File: src/rtl/io_pkg.sv
// rtl/io_pkg.sv - shared register map, bit positions and defaults for the input port
package io_pkg;

    localparam int DEFAULT_DEBOUNCE_CYCLES = 20000;

    localparam logic [3:0] OFF_SW     = 4'h0;
    localparam logic [3:0] OFF_STATUS = 4'h4;
    localparam logic [3:0] OFF_CTRL   = 4'h8;

    localparam int STATUS_PENDING_BIT = 0;
    localparam int STATUS_ENABLE_BIT  = 1;
    localparam int STATUS_BTN_BIT     = 2;

    localparam int CTRL_CLEAR_BIT  = 0;
    localparam int CTRL_ENABLE_BIT = 1;

endpackage

File: src/rtl/io_debounce.sv
// rtl/io_debounce.sv - two-flop synchronizer plus stability-counter debouncer for a WIDTH-bit group
module io_debounce #(
    parameter int WIDTH  = 1,
    parameter int CYCLES = 4
) (
    input  logic             clk,
    input  logic             resetn,
    input  logic [WIDTH-1:0] raw,
    output logic [WIDTH-1:0] deb
);

    localparam int CW = $clog2(CYCLES + 1);

    logic [WIDTH-1:0] sync1;
    logic [WIDTH-1:0] sync2;
    logic [WIDTH-1:0] prev;
    logic [CW-1:0]    cnt;
    logic [CW-1:0]    cnt_next;

    // Any bit moving restarts qualification of the whole group.
    always_comb begin
        cnt_next = cnt;
        if (sync2 != prev) begin
            cnt_next = '0;
        end else if (cnt != CW'(CYCLES)) begin
            cnt_next = cnt + 1'b1;
        end
    end

    // Loading on the edge the counter reaches CYCLES gives CYCLES+3 edges raw-to-output.
    always_ff @(posedge clk or negedge resetn) begin
        if (!resetn) begin
            sync1 <= '0;
            sync2 <= '0;
            prev  <= '0;
            cnt   <= '0;
            deb   <= '0;
        end else begin
            sync1 <= raw;
            sync2 <= sync1;
            prev  <= sync2;
            cnt   <= cnt_next;
            if (cnt_next == CW'(CYCLES)) begin
                deb <= sync2;
            end
        end
    end

endmodule

File: src/rtl/io_input_port.sv
// rtl/io_input_port.sv - debounced switch/button input port with a memory-mapped interrupt window
module io_input_port
    import io_pkg::*;
#(
    parameter int          DEBOUNCE_CYCLES = DEFAULT_DEBOUNCE_CYCLES,
    parameter logic [31:0] BASE_ADDR       = 32'h0000_1000
) (
    input  logic        clk,
    input  logic        resetn,
    input  logic [15:0] sw_raw,
    input  logic        btn_raw,
    input  logic [31:0] addr,
    input  logic        we,
    input  logic [31:0] wdata,
    output logic [31:0] rdata,
    output logic        irq
);

    logic [15:0] sw_deb;
    logic        btn_deb;
    logic        btn_deb_q;
    logic        pending;
    logic        enable;
    logic        in_window;
    logic        ctrl_wr;
    logic        btn_rise;
    logic        unused_wdata;

    io_debounce #(.WIDTH(16), .CYCLES(DEBOUNCE_CYCLES)) u_sw_db (
        .clk    (clk),
        .resetn (resetn),
        .raw    (sw_raw),
        .deb    (sw_deb)
    );

    io_debounce #(.WIDTH(1), .CYCLES(DEBOUNCE_CYCLES)) u_btn_db (
        .clk    (clk),
        .resetn (resetn),
        .raw    (btn_raw),
        .deb    (btn_deb)
    );

    assign in_window    = (addr[31:4] == BASE_ADDR[31:4]);
    assign ctrl_wr      = we && in_window && (addr[3:0] == OFF_CTRL);
    assign btn_rise     = btn_deb && !btn_deb_q;
    assign unused_wdata = ^wdata[31:2];

    // A press edge on the same cycle as a clear keeps the interrupt pending.
    always_ff @(posedge clk or negedge resetn) begin
        if (!resetn) begin
            btn_deb_q <= 1'b0;
            pending   <= 1'b0;
            enable    <= 1'b0;
        end else begin
            btn_deb_q <= btn_deb;
            if (btn_rise) begin
                pending <= 1'b1;
            end else if (ctrl_wr && wdata[CTRL_CLEAR_BIT]) begin
                pending <= 1'b0;
            end
            if (ctrl_wr) begin
                enable <= wdata[CTRL_ENABLE_BIT];
            end
        end
    end

    assign irq = pending & enable;

    always_comb begin
        rdata = '0;
        if (in_window) begin
            case (addr[3:0])
                OFF_SW: rdata[15:0] = sw_deb;
                OFF_STATUS: begin
                    rdata[STATUS_PENDING_BIT] = pending;
                    rdata[STATUS_ENABLE_BIT]  = enable;
                    rdata[STATUS_BTN_BIT]     = btn_deb;
                end
                OFF_CTRL: rdata[CTRL_ENABLE_BIT] = enable;
                default: rdata = '0;
            endcase
        end
    end

endmodule

File: config.mk
export PLATFORM = ihp-sg13g2
export DESIGN_NAME = io_input_port
export DESIGN_NICKNAME = d
export VERILOG_FILES = /design/src/rtl/io_pkg.sv /design/src/rtl/io_debounce.sv /design/src/rtl/io_input_port.sv
export SDC_FILE = /design/constraint.sdc
export NUM_CORES = 1
export LEC_CHECK = 0
export BUFFER_PORTS_ARGS = -buffer_cell sg13g2_buf_2
export CORE_MARGIN = 17
export CORE_UTILIZATION = 45
export DETAILED_ROUTE_END_ITERATION = 7
export GPL_ROUTABILITY_DRIVEN = 1
export PLACE_DENSITY = 0.8
export RECOVER_POWER = 25
export SLEW_MARGIN = 5
export SYNTH_ARGS = -nofsm -noshare
export SYNTH_HDL_FRONTEND = slang
export SYNTH_SLANG_ARGS = --single-unit
export TNS_END_PERCENT = 30
File: constraint.sdc
create_clock -name clk -period 1.6 [get_ports clk]
set_input_delay 0.16 -clock clk [delete_from_list [all_inputs] [get_ports clk]]
set_output_delay 0.16 -clock clk [all_outputs]
set_load 0.03 [all_outputs]
==> flow_results.org, run 1 <==
** Global routing
- Most congested layer reported by global routing :: Metal2
- The number of global-route vias before repair was 2,898.
- Remaining global-route overflow :: 0
- In the global route stage, Metal3 resource usage came out at 9.26%.
- Metal4 demand-to-capacity share in global routing :: 0%
- Largest net degree at the start of global routing :: 17
- First-pass GRT wire length :: 18.6 mm
- The initial antenna violation count came to 0.
- Gr usage total :: 6.15%
- In the global route stage, Metal2 resource usage came out at 16.1%.

** Die
- The floorplan step set the die width to 163 um.
- For this design the top-level I/O count stands at 117.
- The floorplan has 33 rows.
- The die covers 26,700 sq um.
- Once the floorplan was initialized, standard cells occupied 46.9% of the core.
- Placeable Area :: 16,000 sq um
- Die H :: 163 um
- Tap cells :: 0

** Routing
- For this block, the via count after detailed routing is 2,827.
- Routed WL per cell :: 24.0 um
- Final wirelength :: 11.8 mm
- In the routed design, unresolved DRC markers number 0.
- In this run, the number of DRC markers left after iteration 0 of detailed routing was 170.
- Per-cell via count in the routed design :: 5.73
- Number of iterations in the first detailed-routing pass :: 4
- Once detail routing completed, the nets flagged for antenna violations numbered 0.

** Status
- The final reports fail on max-fanout violations.
- The flow ran to the end, but the final reports show violations.

** CTS
- TritonCTS built the clock tree.
- In this run the number of H-tree levels came out at 4.
- CTS Root Buffer Type :: sg13g2_buf_4
- Counting the buffers created by CTS gives 17.
- At the later pin of the worst-skew pair, clock insertion delay measures 0.33 ns.
- Clock transition at path regs :: 0.04 ns
- Counting along the longest clock path gives a buffer depth of 2.
- Sinks on the clock net :: 101

** Timing
- Final worst hold slack :: 0.0308 ns
- Max-fanout violation count :: 1
- Setup slack on the critical path of the routed design comes to 0.0744 ns.
- After layout, the worst path uses 95.3% of the clock period.
- Setup violations remaining at the end of the flow were counted as 0.
- For the final database, setup skew stands at 0.00375 ns.
- The clock period could shrink to 1.53 ns.
- Endpoints failing hold :: 0
- Final count of pins violating max slew :: 0
- At the pin with the least slew margin, the transition time is 0.278 ns.
- Measured against its own limit, the worst slew margin works out to 88.9%.
- Timing would allow up to 655 MHz.

** Critical path
- Worst-path maximum fanout :: 8
- Data arrival, critical path :: 1.74 ns
- Type of destination of the critical path :: flip-flop
- Start point of the critical path :: u_sw_db.cnt[1]
- Reg-to-reg startpoint :: u_sw_db.cnt[1]
- STA classifies the critical path startpoint as a flip-flop.
- Worst R2R Setup Slack :: 0.07 ns
- Classification of the worst setup path :: flip-flop to flip-flop
- Required time reported for the critical path endpoint :: 1.82 ns
- The worst register-to-register path ends at u_sw_db.deb[4].
- Counting cells, the worst reg-to-reg path comes to 8.

** Hold path
- Min-Delay Endpoint :: enable
- The startpoint identified for the worst hold timing path is wdata[1].
- The worst hold path was traced through 2 stages.
- The worst hold path belongs to the class primary input to flip-flop.

** Synthesis
- Largest cells by area after synthesis :: sg13g2_dfrbpq_1, sg13g2_xor2_1, sg13g2_nor2_1
- Register bit count reported by yosys :: 101
- Sequential cells were found to cover 65.7% of the synthesized design area.
- Count of cell types in the netlist :: 26
- For this run, the number of Yosys warnings is 1.
- The largest total area in the synthesized netlist belongs to sg13g2_dfrbpq_1.
- Mean instance size in the synthesized netlist :: 21.9 sq um
- In this run the biggest area consumer among cell types represents 65.7% of the synthesized area.
- Cell area after technology mapping :: 7530 sq um
- In the synthesized netlist, the number of instances is 344.

** Pwr
- Of the total power, combinational logic draws 4.0%.
- Net switching share of the total power :: 14.5%
- In this run, the clock network consumes 27.2% of the power.
- Power spread over the standard cell area amounts to 549 nW/um^2.
- The internal power of the cells totals 4.31 mW.
- Power share of the sequential group :: 68.8%
- Total design power :: 5.04 mW
- Summed over all cells, the static leakage comes to 497 nW.
- The worst-case IR drop observed on VDD is 7.41 mV.
- NetSw :: 0.732 mW

** Final layout
- The area growth from synthesis to layout is 21.9%.
- Cells with a size suffix above 1 make up 22.3% of the layout.
- Post-layout instance area :: 9190 sq um
- The final layout contains 568 nets.
- Antenna Cells :: 0
- Share of the core filled with cells :: 57.2%

** Placed design
- Placement Setup Slack :: -0.00212 ns
- Placed wire-length estimate after detailed placement :: 8.91 mm
- In this run the tool buffered the top-level ports with 70 buffer cells.
- Cell area reported after detailed placement :: 8360 sq um
- The congestion estimate from routability-driven global placement came to 0.549.

** Run
- Count of maximum capacitance violations :: 0
flip-flops by register name, summed over array words and instances (netlist names), 15 cells and up:
name / count
u_sw_db.deb: 16
u_sw_db.cnt: 15
u_sw_db.prev: 16
u_sw_db.sync1: 16
u_btn_db.cnt: 15
u_sw_db.sync2: 16
cells in the final DEF, fill, tap and decap left out:
| cell | count |
|---|---|
| sg13g2_dfrbpq_1 | 95 |
| sg13g2_buf_2 | 70 |
| sg13g2_buf_1 | 38 |
| sg13g2_nor2_1 | 37 |
| sg13g2_xor2_1 | 27 |
| sg13g2_inv_1 | 25 |
| sg13g2_xnor2_1 | 17 |
| sg13g2_buf_8 | 17 |
| sg13g2_dlygate4sd3_1 | 17 |
| sg13g2_tielo | 16 |
| sg13g2_nor4_1 | 15 |
| sg13g2_and2_1 | 15 |
| sg13g2_nand2_1 | 14 |
| sg13g2_mux2_1 | 13 |
| sg13g2_nand4_1 | 11 |
| sg13g2_nand3_1 | 9 |
| sg13g2_nor3_1 | 7 |
| sg13g2_o21ai_1 | 7 |
| sg13g2_a21oi_1 | 7 |
| sg13g2_mux2_2 | 6 |
| sg13g2_dfrbpq_2 | 6 |
| sg13g2_nor2b_1 | 4 |
| sg13g2_nor4_2 | 4 |
| sg13g2_and4_1 | 3 |
| sg13g2_buf_4 | 3 |
| sg13g2_or2_1 | 2 |
| sg13g2_nor3_2 | 2 |
| sg13g2_nand2b_1 | 2 |
| sg13g2_nand3b_1 | 1 |
| sg13g2_and4_2 | 1 |
| sg13g2_nor2_2 | 1 |
| sg13g2_a22oi_1 | 1 |
layout make-up:
type / count / area, sq um
fill: 781 / 6860
sequential: 101 / 4960
multi-input combinational: 206 / 2340
timing repair buffer: 128 / 1240
clock buffer: 17 / 392
tie: 16 / 116
inverter: 14 / 76.2
clock inverter: 11 / 59.9
power groups by stage:
stage	registers (mW)	clock network, mW	logic (mW)
floorplan	3.50	0	0.0785
global placement	3.50	0	0.165
detailed placement	3.50	0	0.171
global route	3.47	1.50	0.221
CTS	3.47	1.41	0.198
finish	3.47	1.37	0.202
worst max-delay path by stage:
stage,slack (ns),cells after the start,to
final,0.07,8,u_sw_db.deb[4]
after floorplan,0.17,6,u_btn_db.deb
after detailed placement,-0.002,8,u_sw_db.deb[15]
after global routing,-0.004,8,u_sw_db.deb[13]
after CTS,0.009,8,u_sw_db.deb[15]
after global placement,0.02,8,u_sw_db.deb[15]
synthesized netlist by cell type (all sizes together):
library cell and instances:
nand4 11, a21oi 7, or2 2, nor3 9, xnor2 17, nand2b 2, dfrbpq 101, xor2 27
nor4 19, inv 14, o21ai 7, and2 15, and4 4, nor2b 4, mux2 19, a22oi 1
tielo 1, buf 22, nand3 9, nor2 38, nand2 14, nand3b 1
per-layer routing:
metal	vias up	wire, um
Metal5	-	24
Metal3	70	5140
Metal4	4	439
Metal2	1239	6240
Metal1	1514	-
repair_timing:
action,4_1_cts,5_1_grt
pin swaps,3,6
setup endpoints to repair,2,23
endpoints found under the hold margin,17,0
hold buffers,17,0
setup buffers,2,3
cloned,0,0
gates resized for setup,1,13
critical path, cell delays in order (launching register included):
cell	delay (ns)
sg13g2_dfrbpq_2	0.22
sg13g2_nand4_1	0.18
sg13g2_nor4_2	0.20
sg13g2_nand4_1	0.15
sg13g2_a21oi_1	0.12
sg13g2_nand4_1	0.17
sg13g2_buf_4	0.12
sg13g2_buf_4	0.11
sg13g2_mux2_2	0.15
stage by stage:
stage | std cells | setup TNS, ns
after floorplan | 359 | 0
after global placement | 443 | 0
after detailed placement | 443 | -0.00212
after CTS | 490 | 0
after global routing | 493 | -0.0121
final | 493 | 0
logic make-up after synthesis:
group,Yosys count,synth area share [%]
and+or+nand+nor,128,15.4
buffers and inverters,36,3.83
other,1,0.0963
DFF,101,65.7
AOI/OAI and AO/OA,15,1.83
muxes,19,4.72
xor gates and xnor gates,44,8.48
Power figures use the tool's default switching activity.
==> inputs of run 2 (changes only) <==
- PLACE_DENSITY: 0.8 -> 0.71
==> run 2 against run 1 <==
The run still ends with max-fanout violations unresolved. Clock skew rose by 0.00064 ns. Total power decreased by 0.11%. Wire length is 0.90% lower. Highest routed layer unchanged. Sequential share of layout area is essentially flat. Die area is the same. Cell area is essentially flat. Sequential power hardly changed. Final cell count grew 0.41%. Clock power is essentially flat. Sequential cell count unchanged. Global-route usage fell by 0.060 points. Combinational power about the same.
==> flow_results.org, run 2 (synthesized netlist as in run 1, its figures left out) <==
** Pwr
- The switching part of the total power came to 14.4% (-0.11 points).
- The relative contribution of sequential cells to total power is 68.9% (about the same).
- The power per unit of standard cell area is 548 nW/um^2 (about the same).
- The total internal power came to 4.31 mW (about the same).
- The switching power was 0.726 mW (-0.86%).
- Worst vdd ir :: 8.06 mV (+8.7%)
- The leakage power figure is 495 nW (-0.49%).
- The fraction of power consumed by the clock network came to 27.1% (about the same).
- Part of the total power dissipated in combinational logic :: 4.0% (about the same)

** Placed design
- The number of buffer cells added on primary ports was 70 (unchanged).
- The minimum setup slack after placement is 0.0824 ns (+0.0845 ns).
- The half-perimeter wire length after detailed placement is 9.05 mm (+1.6%).
- Gp weighted congestion :: 0.516 (-6.1%)
- The number of placed instances with taps included was 448 (+1.1%).

** Global routing
- The final global-route overflow total is 0 (unchanged).
- The largest net degree at the start of global routing is 17 (unchanged).
- The global routing usage summed across all routing layers was 6.09% (-0.060 points).
- The wire length of the first global-routing pass is 18.6 mm (about the same).
- The initial antenna violation count was 0 (unchanged).
- Number of global-route vias before repair :: 2,941 (+1.5%)

** Routing
- The final routed wirelength across all metal layers came to 11.7 mm (-0.90%).
- The violation count after the first detailed-routing iteration is 136 (-20%).
- Number of iterations in the first detailed-routing pass :: 4 (unchanged)
- The average vias per placed instance is 5.55 (-3.2%).
- The remaining antenna violation count after routing came to 0 (unchanged).
- The via count of the routed design is 2,749 (-2.8%).
- The wire length per cell came to 23.7 um (-1.3%).
- The final routed DRC violation total is 0 (unchanged).

** Status
- Result of the run :: finished, violations left
- The checks that failed: max-fanout violations.

** Timing
- The relative max-transition margin came to 87.4% (-1.5 points).
- The maximum clock frequency was 670 MHz (+2.2%).
- Unrepaired setup endpoints after global routing :: no
- Max-fanout violation count :: 1 (unchanged)
- Final clock skew :: 0.00439 ns (+0.000637 ns)
- The transition time of the tightest slew-check pin is 0.315 ns (+0.0376 ns).
- The period utilization was 93.3% (-2.0 points).
- Setup-failing EPs final :: 0 (unchanged)
- Final TNS setup :: 0 ns (unchanged)
- Final count of pins violating max slew :: 0 (unchanged)
- The clock period minus worst slack came to 1.49 ns (-0.0326 ns).
- Final setup margin :: 0.107 ns (+0.0326 ns)
- Endpoints failing hold :: 0 (unchanged)
- Final worst hold slack :: 0.0309 ns (+0.000112 ns)

** CTS
- Clock tree buffer depth :: 2 (unchanged)
- The clock latency on the worst-skew pair is 0.33 ns (about the same).
- The total CTS buffers came to 17 (unchanged).
- The TritonCTS sink count was 101 (unchanged).
- The number of H-tree branching levels is 4 (unchanged).
- CTS Root Buffer Type :: sg13g2_buf_4
- TritonCTS built the clock tree.
- The clock transition at the register clock pins on the worst setup and hold paths after CTS is 0.04 ns (about the same).

** Critical path
- Crit start category :: flip-flop
- For this design, the slowest cell found on the critical path is sg13g2_and4_2.
- Delay-heaviest family, CP :: simple AND/OR/NAND/NOR gates
- The biggest cell delay along the critical path was 0.24 ns (+0.02 ns).
- Required time reported for the critical path endpoint :: 1.81 ns (about the same)
- Chain of cells forming the critical path :: and4_2 -> nand4_1 -> xor2_1 -> nor3_1 -> nand4_1 -> buf_4 -> buf_4 -> mux2_1
- The worst setup path is of the flip-flop to flip-flop kind.
- The worst path buffer plus inverter count is 2 (unchanged).
- Type of destination of the critical path :: flip-flop
- Data arrival, critical path :: 1.70 ns (-0.04 ns)
- Worst-path maximum fanout :: 5 (-3)

** Die
- Effective utilization at floorplan :: 46.9% (unchanged)
- Placeable Area :: 16,000 sq um (unchanged)
- The die outline area was 26,700 sq um (unchanged).
- Tap cells :: 0 (unchanged)
- Width of the die :: 163 um (unchanged)
- Die H :: 163 um (unchanged)
- The I/O pin count came to 117 (unchanged).
- Cell Rows :: 33 (unchanged)

** Final layout
- Multi-input logic area :: 2320 sq um (-0.93%)
- Filler cell count :: 787 (+0.77%)
- The number of nets in the finished design came to 570 (+0.35%).
- The diode insertion count for antenna repair came to 0 (unchanged).
- Leaving out fill and tap cells, the most frequent cell in the layout is sg13g2_dfrbpq_1.
- The final core area utilization is 57.2% (about the same).
- The sequential cell area in the final layout is 4960 sq um (about the same).
- The fraction of final layout cells sized beyond drive strength 1 came to 21.6% (-0.70 points).
- Most used cells in the layout excluding fill and tap cells :: sg13g2_dfrbpq_1, sg13g2_buf_2, sg13g2_nor2_1, sg13g2_buf_1, sg13g2_xor2_1
- The area growth from synthesis to final layout is 21.9% (about the same).
- The post-layout instance count excluding filler cells was 495 (+0.41%).

** Hold path
- Path category of the worst min-delay check :: primary input to flip-flop

** Run
- Count of maximum capacitance violations :: 0 (unchanged)
-- run 2: cell types whose count changed in the layout (fill, tap and decap cells not counted), sizes merged --
cell	delta
buf	+2
-- run 2: metrics by stage --
| step | instance area [sq um] | total power, mW |
|---|---|---|
| 6_report | 9180 | 5.04 |
| 5_1_grt | 9180 | 5.19 |
| 3_5_place_dp | 8400 | 3.68 |
| 3_3_place_gp | 8400 | 3.67 |
| 4_1_cts | 9130 | 5.06 |
| 2_1_floorplan | 7640 | 3.58 |
-- run 2: area by class of cell --
type,count,share of cell area (%)
timing repair buffer,130,13.8
clock inverter,11,0.652
clock buffer,17,4.27
multi-input combinational,206,25.3
tie,16,1.26
sequential,101,54.0
inverter,14,0.830
-- run 2: final timing paths --
check | startpoint | to | slack, ns | depth (start not counted)
max | u_sw_db.cnt[3] | u_sw_db.deb[14] | 0.11 | 8
min | wdata[1] | enable | 0.03 | 2
max reg2reg | u_sw_db.cnt[3] | u_sw_db.deb[14] | 0.11 | 8
min reg2reg | u_sw_db.sync1[3] | u_sw_db.sync2[3] | 0.19 | 0
max in group asynchronous | resetn | u_btn_db.cnt[7] | 0.97 | 3
min in group asynchronous | resetn | u_btn_db.sync1 | 0.28 | 2
-- run 2: per-layer routing --
layer,wire (um),GRT usage (%)
Metal5,5,0
Metal4,128,0.0342
Metal3,5060,9.66
Metal2,6540,15.3
-- run 2: power by group through the flow --
stage	Sequential [mW]	Clock [mW]	Combinational, mW
2_1_floorplan	3.50	0	0.0785
3_3_place_gp	3.50	0	0.167
3_5_place_dp	3.50	0	0.172
4_1_cts	3.47	1.39	0.198
5_1_grt	3.47	1.49	0.222
6_report	3.47	1.36	0.202
-- run 2: what timing repair did --
action,in CTS,in global routing
hold buffers,17,0
setup buffers,0,2
setup endpoints to repair,0,24
resized for setup,0,10
hold endpoints to repair,17,0
==> inputs of run 3 (changes only) <==
- CORE_UTILIZATION: 45 -> 34
- PLACE_DENSITY: 0.71 -> default
==> run 3 against run 2 <==
The run still ends with max-fanout violations unresolved. Register-to-register slack about the same. Final cell count down 1.6%. Via count shrank 1.8%. Sequential power hardly changed. Fmax down 0.74%. Worst hold slack improved by 0.030 ns. Critical path depth did not move. Clock power grew 64%. Wire length is 0.13% lower. Cell area rose by 3.4%. Sequential share of layout area down 1.8 points. Highest routed layer is now Metal4.
==> flow_results.org, run 3 (synthesized netlist as in run 1, its figures left out) <==
** Timing
- Setup-failing EPs final :: 0 (unchanged)
- Slew of the pin with the lowest slew margin :: 0.263 ns (-0.0525 ns)
- Final count of pins violating max slew :: 0 (unchanged)
- The maximum clock frequency is 665 MHz (-0.74%).
- The relative max-transition margin was 89.5% (+2.1 points).
- The worst clock skew on the final layout was 0.0102 ns (+0.00584 ns).
- The hold violation total from the final report came to 0 (unchanged).
- Share of the clock period used by the worst path after layout :: 94.0% (+0.69 points)
- Setup repair after global routing could not meet its margin everywhere.
- The setup TNS was 0 ns (unchanged).
- Final setup margin :: 0.0960 ns (-0.0111 ns)
- The number of max-fanout violations in the final report came to 1 (unchanged).
- Shortest clock period the worst path allows after layout :: 1.50 ns (+0.0111 ns)

** Critical path
- The critical path is of the flip-flop to flip-flop type.
- Slowest Stage Delay on Critical Path :: 0.23 ns (about the same)
- Worst-path maximum fanout :: 8 (+3)
- Worst R2R Setup Slack :: 0.1 ns (about the same)
- Critical path's slowest cell :: sg13g2_dfrbpq_1
- Delay-heaviest family, CP :: simple AND/OR/NAND/NOR gates
- The critical path goes through nand4_1 -> nor4_2 -> nand4_1 -> a21oi_1 -> nand4_1 -> buf_2 -> buf_8 -> mux2_2.
- Crit start category :: flip-flop
- Required time reported for the critical path endpoint :: 1.78 ns (-0.03 ns)
- The worst path buffer plus inverter count is 2 (unchanged).
- Type of destination of the critical path :: flip-flop
- Data arrival, critical path :: 1.68 ns (-0.02 ns)
- Counting stages on the worst path, the most repeated cell is sg13g2_nand4_1.

** Placed design
- The half-perimeter wire length after detailed placement came to 9.04 mm (-0.17%).
- Placement Setup Slack :: -0.00239 ns (-0.0847 ns)
- Port Buf Inserts :: 70 (unchanged)
- The routability congestion estimate came to 0.466 (-9.7%).
- Cell area reported after detailed placement :: 8320 sq um (-0.91%)

** Global routing
- Gr usage total :: 4.94% (-1.2 points)
- The Metal3 layer usage reported by global route was 7.43% (-2.2 points).
- Metal2 is the most crowded layer.
- Metal4 demand-to-capacity share in global routing :: 0% (-0.034 points)
- The final global-route overflow total was 0 (unchanged).
- GR Metal2 Demand/Resource :: 12.9% (-2.3 points)
- Initial antenna violation count :: 0 (unchanged)
- The wire length of the first global-routing pass was 19.0 mm (+1.7%).
- Largest net degree at the start of global routing :: 17 (unchanged)
- Number of global-route vias before repair :: 3,019 (+2.7%)

** Die
- The area inside the core boundary is 21,300 sq um (+33%).
- Width of the die :: 183 um (+12%)
- The height of the chip was 183 um (+12%).
- Effective utilization at floorplan :: 35.4% (-12 points)
- Cell Rows :: 38 (+15%)
- I/O pin total :: 117 (unchanged)
- The number of tap instances came to 0 (unchanged).
- Die area :: 33,400 sq um (+25%)

** Routing
- The routed wire length on Metal4 was 147 um (+15%).
- Count of antenna-violating nets left after detailed routing :: 0 (unchanged)
- Final wirelength :: 11.7 mm (-0.13%)
- The violation count after the first detailed-routing iteration came to 110 (-19%).
- Per-cell via count in the routed design :: 5.54 (-0.17%)
- The wire length per cell came to 24.1 um (+1.5%).
- The number of detailed-route iterations in the first pass is 4 (unchanged).
- Drc violations :: 0 (unchanged)
- Routed length on Metal3 :: 4.67 mm (-7.7%)
- Metal2 wire length :: 6.90 mm (+5.5%)
- The via count of the routed design came to 2,700 (-1.8%).

** Pwr
- Ratio of total power to cell area :: 622 nW/um^2 (+13%)
- Worst vdd ir :: 4.66 mV (-42%)
- The leakage power figure is 807 nW (+63%).

** CTS
- Number of clock buffers inserted by TritonCTS :: 17 (unchanged)
- Clock transition at path regs :: 0.03 ns (about the same)
- The maximum clock insertion buffer count was 2 (unchanged).
- In this run the clock root is driven by a sg13g2_buf_8.
- TritonCTS built the clock tree.
- The number of H-tree branching levels came to 4 (unchanged).
- The clock latency on the worst-skew pair is 0.30 ns (-0.03 ns).
- Sinks on the clock net :: 101 (unchanged)

** Hold path
- Path category of the worst min-delay check :: primary input to flip-flop

** Final layout
- Leaving out fill and tap cells, the most frequent cell in the layout is sg13g2_dfrbpq_1.
- Signed area change from the synthesized netlist to the final layout :: 26.1%
- Fraction of layout cells with a size suffix above 1 :: 22.4% (+0.77 points)
- The cell area after layout was 9500 sq um (+3.4%).
- Nets :: 562 (-1.4%)
- Most used cells in the layout excluding fill and tap cells :: sg13g2_dfrbpq_1, sg13g2_buf_2, sg13g2_nor2_1, sg13g2_buf_1, sg13g2_xor2_1
- Filler cell count :: 1,204 (+53%)
- The diode insertion count for antenna repair was 0 (unchanged).

** Status
- Result of the run :: finished, violations left
- The checks that failed: max-fanout violations.

** Run
- Count of maximum capacitance violations :: 0 (unchanged)
-- run 3: cell types whose count changed in the layout (fill, tap and decap cells not counted), moves of 3 or more --
cell,before,now
sg13g2_buf_4,4,1
sg13g2_buf_8,17,3
sg13g2_buf_2,71,74
sg13g2_buf_16,0,16
sg13g2_buf_1,38,28
-- run 3: power breakdown --
group | switching [mW] | total, mW | internal [mW]
logic | 0.110 | 0.206 | 0.0958
registers | 0.0235 | 3.47 | 3.45
clock network | 0.710 | 2.23 | 1.52
total | 0.844 | 5.90 | 5.06
-- run 3: metal layers --
metal | part of all wire, % | up-vias
Metal1 | - | 1493
Metal5 | 0 | -
Metal2 | 59 | 1174
Metal4 | 1.3 | 0
Metal3 | 40 | 33
-- run 3: timing repair --
action	in CTS	in global routing
pin swaps	0	9
endpoints found under the setup margin	7	25
hold endpoints to repair	17	0
resized for setup	1	10
setup buffers	0	3
hold buffers	17	0
-- run 3: through the flow --
step / hold WS, ns / total power [mW] / util, % / cells
2_1_floorplan: 0.184 / 3.58 / - / 359
3_3_place_gp: 0.184 / 3.67 / 39.1 / 439
3_5_place_dp: 0.184 / 3.68 / 39.1 / 439
4_1_cts: 0.0477 / 5.94 / 44.2 / 484
5_1_grt: 0.0303 / 6.08 / 44.6 / 487
6_report: 0.0613 / 5.90 / 44.6 / 487
-- run 3: cell type report --
type	count	area [sq um]	share of cell area, %
Tie cell	16	116	1.22
Clock inverter	11	59.9	0.630
Clock buffer	17	749	7.89
Inverter	14	76.2	0.802
Multi-Input combinational cell	206	2330	24.5
Sequential cell	101	4960	52.2
Timing Repair Buffer	122	1210	12.8
-- run 3: final timing paths --
kind	depth (start not counted)	startpoint	to
worst max-delay path	8	u_sw_db.cnt[5]	u_sw_db.deb[15]
worst min-delay path	2	wdata[1]	enable
worst max register to register	8	u_sw_db.cnt[5]	u_sw_db.deb[15]
worst min register to register	0	u_sw_db.sync1[8]	u_sw_db.sync2[8]
max in group asynchronous	3	resetn	u_sw_db.cnt[3]
min in group asynchronous	2	resetn	u_sw_db.prev[8]
